## config.mk

```make
export PLATFORM = asap7
export DESIGN_NAME = elevator_scheduler
export DESIGN_NICKNAME = d
export VERILOG_FILES = /design/src/rtl/elevator_scheduler.sv
export SDC_FILE = /design/constraint.sdc
export NUM_CORES = 1
export LEC_CHECK = 0
export BUFFER_PORTS_ARGS = -buffer_cell BUFx2_ASAP7_75t_R
export CORE_MARGIN = 1
export CORE_UTILIZATION = 59
export CORNER = TC
export CTS_BUF_LIST = BUFx16f_ASAP7_75t_R
export DETAILED_ROUTE_END_ITERATION = 6
export GPL_TIMING_DRIVEN = 0
export PLACE_DENSITY = 0.89
export SYNTH_ARGS = -nofsm -noshare
export SYNTH_HDL_FRONTEND = slang
export SYNTH_SLANG_ARGS = --single-unit
export TNS_END_PERCENT = 10
```

## constraint.sdc

```tcl
# times in ps, capacitances in fF
create_clock -name sys_clk -period 498 [get_ports sys_clk]
set_input_delay 124.5 -clock sys_clk [delete_from_list [all_inputs] [get_ports sys_clk]]
set_output_delay 124.5 -clock sys_clk [all_outputs]
set_load 0.5 [all_outputs]
```

## src/rtl/elevator_scheduler.sv

```systemverilog
// LOOK-order request scheduler and motion sequencer for the elevator car.
// Define ELEVATOR_HOME_RETURN_EN to park the car at HOME_FLOOR after IDLE_TICKS idle step ticks.
module elevator_scheduler #(
    parameter int NUM_FLOORS = 8,
    parameter int DOOR_TICKS = 2
`ifdef ELEVATOR_HOME_RETURN_EN
    ,
    parameter int HOME_FLOOR = 1,
    parameter int IDLE_TICKS = 4
`endif
) (
    input  logic                  sys_clk,
    input  logic                  sys_rst_n,
    input  logic                  step_tick,
    input  logic                  call_valid,
    input  logic [3:0]            call_floor,
    output logic                  call_ack,
    output logic [NUM_FLOORS-1:0] req_pending,
    output logic [3:0]            floor_now,
    output logic                  move_dir,
    output logic                  moving,
    output logic                  door_open,
    output logic                  arrive,
    output logic                  busy
);

    localparam int DT = (DOOR_TICKS < 1) ? 1 : DOOR_TICKS;
    localparam int DW = $clog2(DT + 1);

    typedef enum logic [1:0] {S_IDLE, S_MOVE, S_DOOR} state_t;

    state_t                r_state;
    logic [3:0]            r_floor;
    logic                  r_dir;
    logic [NUM_FLOORS-1:0] r_pend;
    logic [DW-1:0]         r_dwell;
    logic                  r_ack;
    logic                  r_arrive;

    function automatic logic [NUM_FLOORS-1:0] f_onehot(input logic [3:0] fl);
        f_onehot = '0;
        for (int i = 0; i < NUM_FLOORS; i++)
            if (int'(fl) == i + 1) f_onehot[i] = 1'b1;
    endfunction

    logic                  w_legal;
    logic                  w_call_here;
    logic                  w_here_pend;
    logic                  w_ahead;
    logic                  w_behind;
    logic                  w_step_hit;
    logic [3:0]            w_step_floor;
    logic [NUM_FLOORS-1:0] w_above;
    logic [NUM_FLOORS-1:0] w_below;
    logic [NUM_FLOORS-1:0] w_here_mask;
    logic [NUM_FLOORS-1:0] w_step_mask;
    logic [NUM_FLOORS-1:0] w_set;
    logic [NUM_FLOORS-1:0] w_clr;
    logic [NUM_FLOORS-1:0] w_home_mask;

    always_comb begin
        w_above = '0;
        w_below = '0;
        for (int i = 0; i < NUM_FLOORS; i++) begin
            w_above[i] = r_pend[i] && (i + 1 > int'(r_floor));
            w_below[i] = r_pend[i] && (i + 1 < int'(r_floor));
        end
    end

    assign w_legal      = call_valid && (call_floor != 4'd0) && (int'(call_floor) <= NUM_FLOORS);
    assign w_call_here  = w_legal && (call_floor == r_floor);
    assign w_here_mask  = f_onehot(r_floor);
    assign w_here_pend  = |(r_pend & w_here_mask);
    assign w_ahead      = r_dir ? |w_above : |w_below;
    assign w_behind     = r_dir ? |w_below : |w_above;
    assign w_step_floor = r_dir ? r_floor + 4'd1 : r_floor - 4'd1;
    assign w_step_mask  = f_onehot(w_step_floor);
    // A call landing on the floor being reached this tick is served by that stop.
    assign w_step_hit   = |((r_pend | w_set) & w_step_mask);
    assign w_set        = (w_legal && !(w_call_here && r_state != S_MOVE)) ? f_onehot(call_floor) : '0;

    always_comb begin
        w_clr = '0;
        if (r_state == S_MOVE && step_tick && w_ahead && w_step_hit)
            w_clr = w_step_mask;
        else if (r_state == S_IDLE && w_here_pend)
            w_clr = w_here_mask;
    end

`ifdef ELEVATOR_HOME_RETURN_EN
    localparam int IT = (IDLE_TICKS < 1) ? 1 : IDLE_TICKS;
    localparam int IW = $clog2(IT + 1);

    logic [IW-1:0] r_idle_cnt;
    logic          w_idle_run;

    assign w_idle_run  = (r_state == S_IDLE) && (r_floor != 4'(HOME_FLOOR)) && !call_valid && (r_pend == '0);
    assign w_home_mask = (w_idle_run && step_tick && r_idle_cnt == IW'(IT - 1)) ? f_onehot(4'(HOME_FLOOR)) : '0;

    always_ff @(posedge sys_clk) begin
        if (!sys_rst_n || !w_idle_run)
            r_idle_cnt <= '0;
        else if (step_tick)
            r_idle_cnt <= (r_idle_cnt == IW'(IT - 1)) ? '0 : r_idle_cnt + 1'b1;
    end
`else
    assign w_home_mask = '0;
`endif

    always_ff @(posedge sys_clk) begin
        if (!sys_rst_n) begin
            r_state  <= S_IDLE;
            r_floor  <= 4'd1;
            r_dir    <= 1'b1;
            r_pend   <= '0;
            r_dwell  <= '0;
            r_ack    <= 1'b0;
            r_arrive <= 1'b0;
        end else begin
            r_ack    <= w_legal;
            r_arrive <= 1'b0;
            r_pend   <= (r_pend | w_set | w_home_mask) & ~w_clr;
            case (r_state)
                S_IDLE: begin
                    if (w_call_here || w_here_pend) begin
                        r_state  <= S_DOOR;
                        r_dwell  <= DW'(DT);
                        r_arrive <= 1'b1;
                    end else if (|r_pend) begin
                        r_state <= S_MOVE;
                        if (!w_ahead) r_dir <= ~r_dir;
                    end
                end
                S_MOVE: begin
                    if (step_tick) begin
                        if (!w_ahead) begin
                            r_state <= S_IDLE;
                        end else begin
                            r_floor <= w_step_floor;
                            if (w_step_floor == 4'(NUM_FLOORS))
                                r_dir <= 1'b0;
                            else if (w_step_floor == 4'd1)
                                r_dir <= 1'b1;
                            if (w_step_hit) begin
                                r_state  <= S_DOOR;
                                r_dwell  <= DW'(DT);
                                r_arrive <= 1'b1;
                            end
                        end
                    end
                end
                S_DOOR: begin
                    if (w_call_here) begin
                        r_dwell <= DW'(DT);
                    end else if (step_tick) begin
                        if (r_dwell <= DW'(1)) begin
                            r_dwell <= '0;
                            if (w_ahead) begin
                                r_state <= S_MOVE;
                            end else if (w_behind) begin
                                r_state <= S_MOVE;
                                r_dir   <= ~r_dir;
                            end else begin
                                r_state <= S_IDLE;
                            end
                        end else begin
                            r_dwell <= r_dwell - 1'b1;
                        end
                    end
                end
                default: r_state <= S_IDLE;
            endcase
        end
    end

    assign call_ack    = r_ack;
    assign req_pending = r_pend;
    assign floor_now   = r_floor;
    assign move_dir    = r_dir;
    assign moving      = (r_state == S_MOVE);
    assign door_open   = (r_state == S_DOOR);
    assign arrive      = r_arrive;
    assign busy        = (r_state != S_IDLE) || (|r_pend);

endmodule

```

; ---- Yosys cells after proc, flatten, opt, wreduce, memory -nomap -nowiden
; Cells that the tools add are included.
[totals]
ff_bits = 19
inputBits = 8
word_cells = 187
[classes]
addsub = 3
order_cmp = 18
eq_ne = 46
muxes = 66
bitwise = 6
n_reduce_logical = 41
[ops]
columns = op, count
row1 = "== test 4 bit, second input constant", 16
row2 = two-way mux 1 bit, 44
row3 = OR reduction 8 bit, 5
row4 = two-way mux 2 bit, 14
row5 = logical AND 1 bit, 25
row6 = AND 8 bit, 3
row7 = "== test 4 x 3 -> 1 bit, second input constant", 6
row8 = two-way mux 8 bit, 3
row9 = "> comparator 3 x 4 -> 1 bit, first input constant", 4
row10 = "less-than comparator 3 x 4 -> 1 bit, first input constant", 4
row11 = "!= test 2 x 1 -> 1 bit, second input constant", 7
row12 = "== test 4 x 2 -> 1 bit, second input constant", 3
row13 = "!= test 2 bit, second input constant", 6
row14 = case mux 2 bit (3 select lines), 2
row15 = AND reduction 12 bit, 1
row16 = AND reduction 6 bit, 2
row17 = "> comparator 2 x 4 -> 1 bit, first input constant", 2
row18 = "less-than comparator 2 x 4 -> 1 bit, first input constant", 2
row19 = inverter 8 bit, 1
row20 = bitwise OR 8 bit, 1
row21 = "!= test 3 x 1 -> 1 bit, second input constant", 2
row22 = "!= test 3 x 2 -> 1 bit, second input constant", 2
row23 = "adder 4 x 1 -> 4 bit, second input constant", 1
row24 = "== test 4 x 1 -> 1 bit, second input constant", 1
row25 = 22 further kinds, 23

; ---- Longest topological paths before layout
[logic_depth]
word_depth = 15
mapped_depth = 10
mapped_depth_nobuf = 8

; ---- Worst setup path before layout
; OpenSTA, ideal clock, no wires.
[synth_timing]
path_type = input port to flip-flop
from = input call_floor[3]
to = register r_pend[7], in the netlist req_pending[7]
t_arrival_ps = 378.7
slack_ps = 99.2
stages = 9
n_path_buf = 1
cell_sequence = XOR2x2 -> AND4x2 -> AND2x4 -> OA21x2 -> OA222x2 -> AND4x1 -> BUFx6f -> OR2x2 -> OA211x2
[synth_via]
elab_chain_cells = 15
[synth_lines]
columns = item, line
row1 = "start, declared", 16  ; input logic [3:0] call_floor,
row2 = branches (longest 7 deep; another with <= comparator 4 bit), --
row3 = two-way mux 8 bit *, 80  ; assign w_set = (w_legal && !(w_call_here && r_state != S_MOVE)) ? f_onehot(call_floor) : '0;
row4 = bitwise OR 8 bit *, "79, 122"
row5 = AND 8 bit, 79  ; assign w_step_hit = |((r_pend | w_set) & w_step_mask);
row6 = OR reduction 8 bit, 79
row7 = logical AND 1 bit, 84  ; if (r_state == S_MOVE && step_tick && w_ahead && w_step_hit)
row8 = two-way mux 8 bit, 84
row9 = inverter 8 bit, 122  ; r_pend <= (r_pend | w_set | w_home_mask) & ~w_clr;
row10 = AND 8 bit *, 122
row11 = "end signal, assigned", 122
row12 = "end, declared", 35  ; logic [NUM_FLOORS-1:0] r_pend;
; Mark *: on every way between the ends.
; A chain may end at the register's enable or synchronous reset.

; ---- Final worst setup path
; Same ends and word-level chain as after synthesis.

==> results.md <==
- Rows: 25
- Via density: 7.695
- Power Dens Cells: 6690 nW/µm²
- Root buf cell: BUFx16f
- Least-Margin Pin Slew: 82.47 ps
- Die height: 9.086 µm
- Fin util: 0.7157
- Top cells by area, synth: DFFHQNx1 (19%), NAND2x1 (8.3%), OA21x2 (5.5%), AND2x2 (5.0%), OAI21x1 (4.7%)
- Most frequent cells in the layout: NAND2x1 (28), BUFx2 (28), INVx1 (24)
- Starting density of the core: 0.6252
- Syn Inst Count: 255
- Antenna Nets Post-Route: 0
- Final Critical Period: 398.7 ps
- CTS buffer count: 3
- Startpoint class of the critical path: input port
- Max-Cap Viols: 0
- Max H-tree Level: 1
- Nets: 293
- Worst setup path category: input port to flip-flop
- Critical Path AT: 422 ps
- Die X: 9.086 µm
- Syn-to-layout area delta: 14.47%
- Fmax: 2508 MHz
- Largest net degree at the start of global routing: 11
- Slew Limit Headroom: 0.7423
- GR Util All Layers: 0.1044
- First-pass DRT Iterations: 2
- CTS max path bufs: 2
- Post-CTS resize count: 0
- First-pass GRT wire length: 1048 µm
- CTS Sinks: 19
- Die ar.: 82.56 µm²
- DP Worst Slack: 59.42 ps
- Sequential cell area: 5.540 µm²
- Yosys warning total: 1
- # Post-CTS Setup Buffers: 0
- RSZ-0062 raised after global routing: no
- DP HPWL: 528.3 µm
- Worst VDD drop: 1.707 mV
- Area of the multi-input gates: 21.05 µm²
- Post-synth top area share: 0.1870
- Worst Skew: 1.685 ps
- Vias in the first global route: 2219
- Vias: 2570
- Final worst slack: 99.29 ps
- Placed cell count: 330
- DRC: 0
- Post-synth net total: 263
- WL final: 670 µm
- Core footprint: 47.39 µm²
- Fin. Hold Viols: 0
- Leakage: 35.96 nW
- Maximum fanout along the worst path: 8
- Cell taking the most area after synthesis: DFFHQNx1
- Wire per inst: 2.006 µm
- Fill cell count: 261
- Port bufs: 25
- Final Max Slew Viols: 0
- Register area share after synthesis: 0.1870
- Final cell count without fillers: 334
- Worst hold slack: 74.38 ps
- Antenna Cells: 0
- Hold-fix buffers, CTS: 0
- Final period util: 0.8006
- Cell Area, Synth: 29.63 µm²
- Setup TNS: 0 ps
- Hold crit path type: flip-flop to flip-flop
- Seq cells post-synth: 19
- CP Capture Type: flip-flop
- Clock-pin slew on the worst setup and hold paths: 10 ps
- Required @ worst endpoint: 521 ps
- Insertion delay to the later sink of the worst-skew pair: 37 ps
- Syn avg cell area: 0.1162 µm²
- Status: complete, no violations
- Initial DRC count: 51
- Setup violators final: 0
- Share of layout cells above drive strength 1: 0.4190
- GP Congestion: 0.5611
- Cell variety after synth: 42
- Gr ovfl total: 0
- Io pins: 26
- CTS tree: built
[sequential cells by signal, indices dropped and copies added, names as in the netlist]
signal / count
r_state: 2
r_dwell: 2
req_pending: 8
call_ack: 1
arrive: 1
move_dir: 1
floor_now: 4
[path summary, 6_finish.rpt]
path / slack (ps) / startpoint / cells after the start / to
max: 99 / call_floor[3] / 10 / req_pending[7]$_SDFF_PN0_
min: 74 / r_state[1]$_SDFFE_PN0P_ / 1 / arrive$_SDFF_PN0_
max reg2reg: 135 / floor_now[3]$_SDFFE_PN0P_ / 10 / move_dir$_SDFFE_PN1P_
min reg2reg: 74 / r_state[1]$_SDFFE_PN0P_ / 1 / arrive$_SDFF_PN0_
[layer usage]
metal	vias to the layer above	part of all wire	global-route usage	wire (µm)
M1	961	-	-	-
M2	1339	0.34	0.2477	231
M3	248	0.48	0.2075	324
M4	22	0.14	0.02172	95
M5	0	0.028	0.02706	19
M6	0	0	0	0
M7	-	0	0	0
[worst max-delay path, cell delays in order]
cell and delay [ps]:
BUFx2 22, XOR2x2 36, AND4x2 45, AND2x4 27
OA21x2 25, OA222x2 34, AND4x1 32, BUFx6f 22
OR2x2 24, OA211x2 26
[metrics by stage]
step | power (W) | cell area [µm²]
after floorplan | 0.0001498 | 29.63
after global placement | 0.0001654 | 32.91
after detailed placement | 0.0001663 | 32.91
after CTS | 0.0002258 | 33.91
after global routing | 0.0002327 | 33.91
final | 0.0002269 | 33.91
[cells by family (layout without fill, tap and decap cells)]
logic type	count (synthesis)	in the layout	share of synthesized area
buf+inv	43	72	0.1024
simple gates	106	106	0.3317
compound gates	75	75	0.3130
xor+xnor	12	12	0.06594
flops	19	19	0.1870
[area by class of cell]
class / count / share of cell area
Multi-Input combinational cell: 193 / 0.6208
Sequential cell: 19 / 0.1634
Timing Repair Buffer: 25 / 0.05374
Clock buffer: 3 / 0.02837
Tap cell: 50 / 0.04299
Inverter: 29 / 0.04084
Clock inverter: 1 / 0.001290
Buffer: 14 / 0.04858
[synthesized netlist by cell type, drive strengths merged]
cell,count
AND5,1
AO33,1
INV,29
OA33,1
NOR3,1
AOI221,3
XOR2,5
OA222,1
NOR2,11
OA31,3
AND4,10
OA211,10
AOI22,1
AO22,2
OR2,6
AOI211,2
AO21,11
DFFHQN,19
OR5,4
AO221,2
OR3,12
AND3,11
AOI21,6
NAND2,28
BUF,14
XNOR2,7
OR4,3
OAI21,12
AO32,2
AND2,19
OA21,16
OAI22,1
AO211,1
[report_power, final]
part | total, W | switching (W) | leakage, nW | internal (W)
Clock | 0.0000601 | 0.0000181 | 1.56 | 0.0000421
Combinational | 0.000106 | 0.0000561 | 30.2 | 0.0000497
Sequential | 0.0000609 | 0.00000687 | 4.18 | 0.0000540
(Power assumes the default switching activity.)
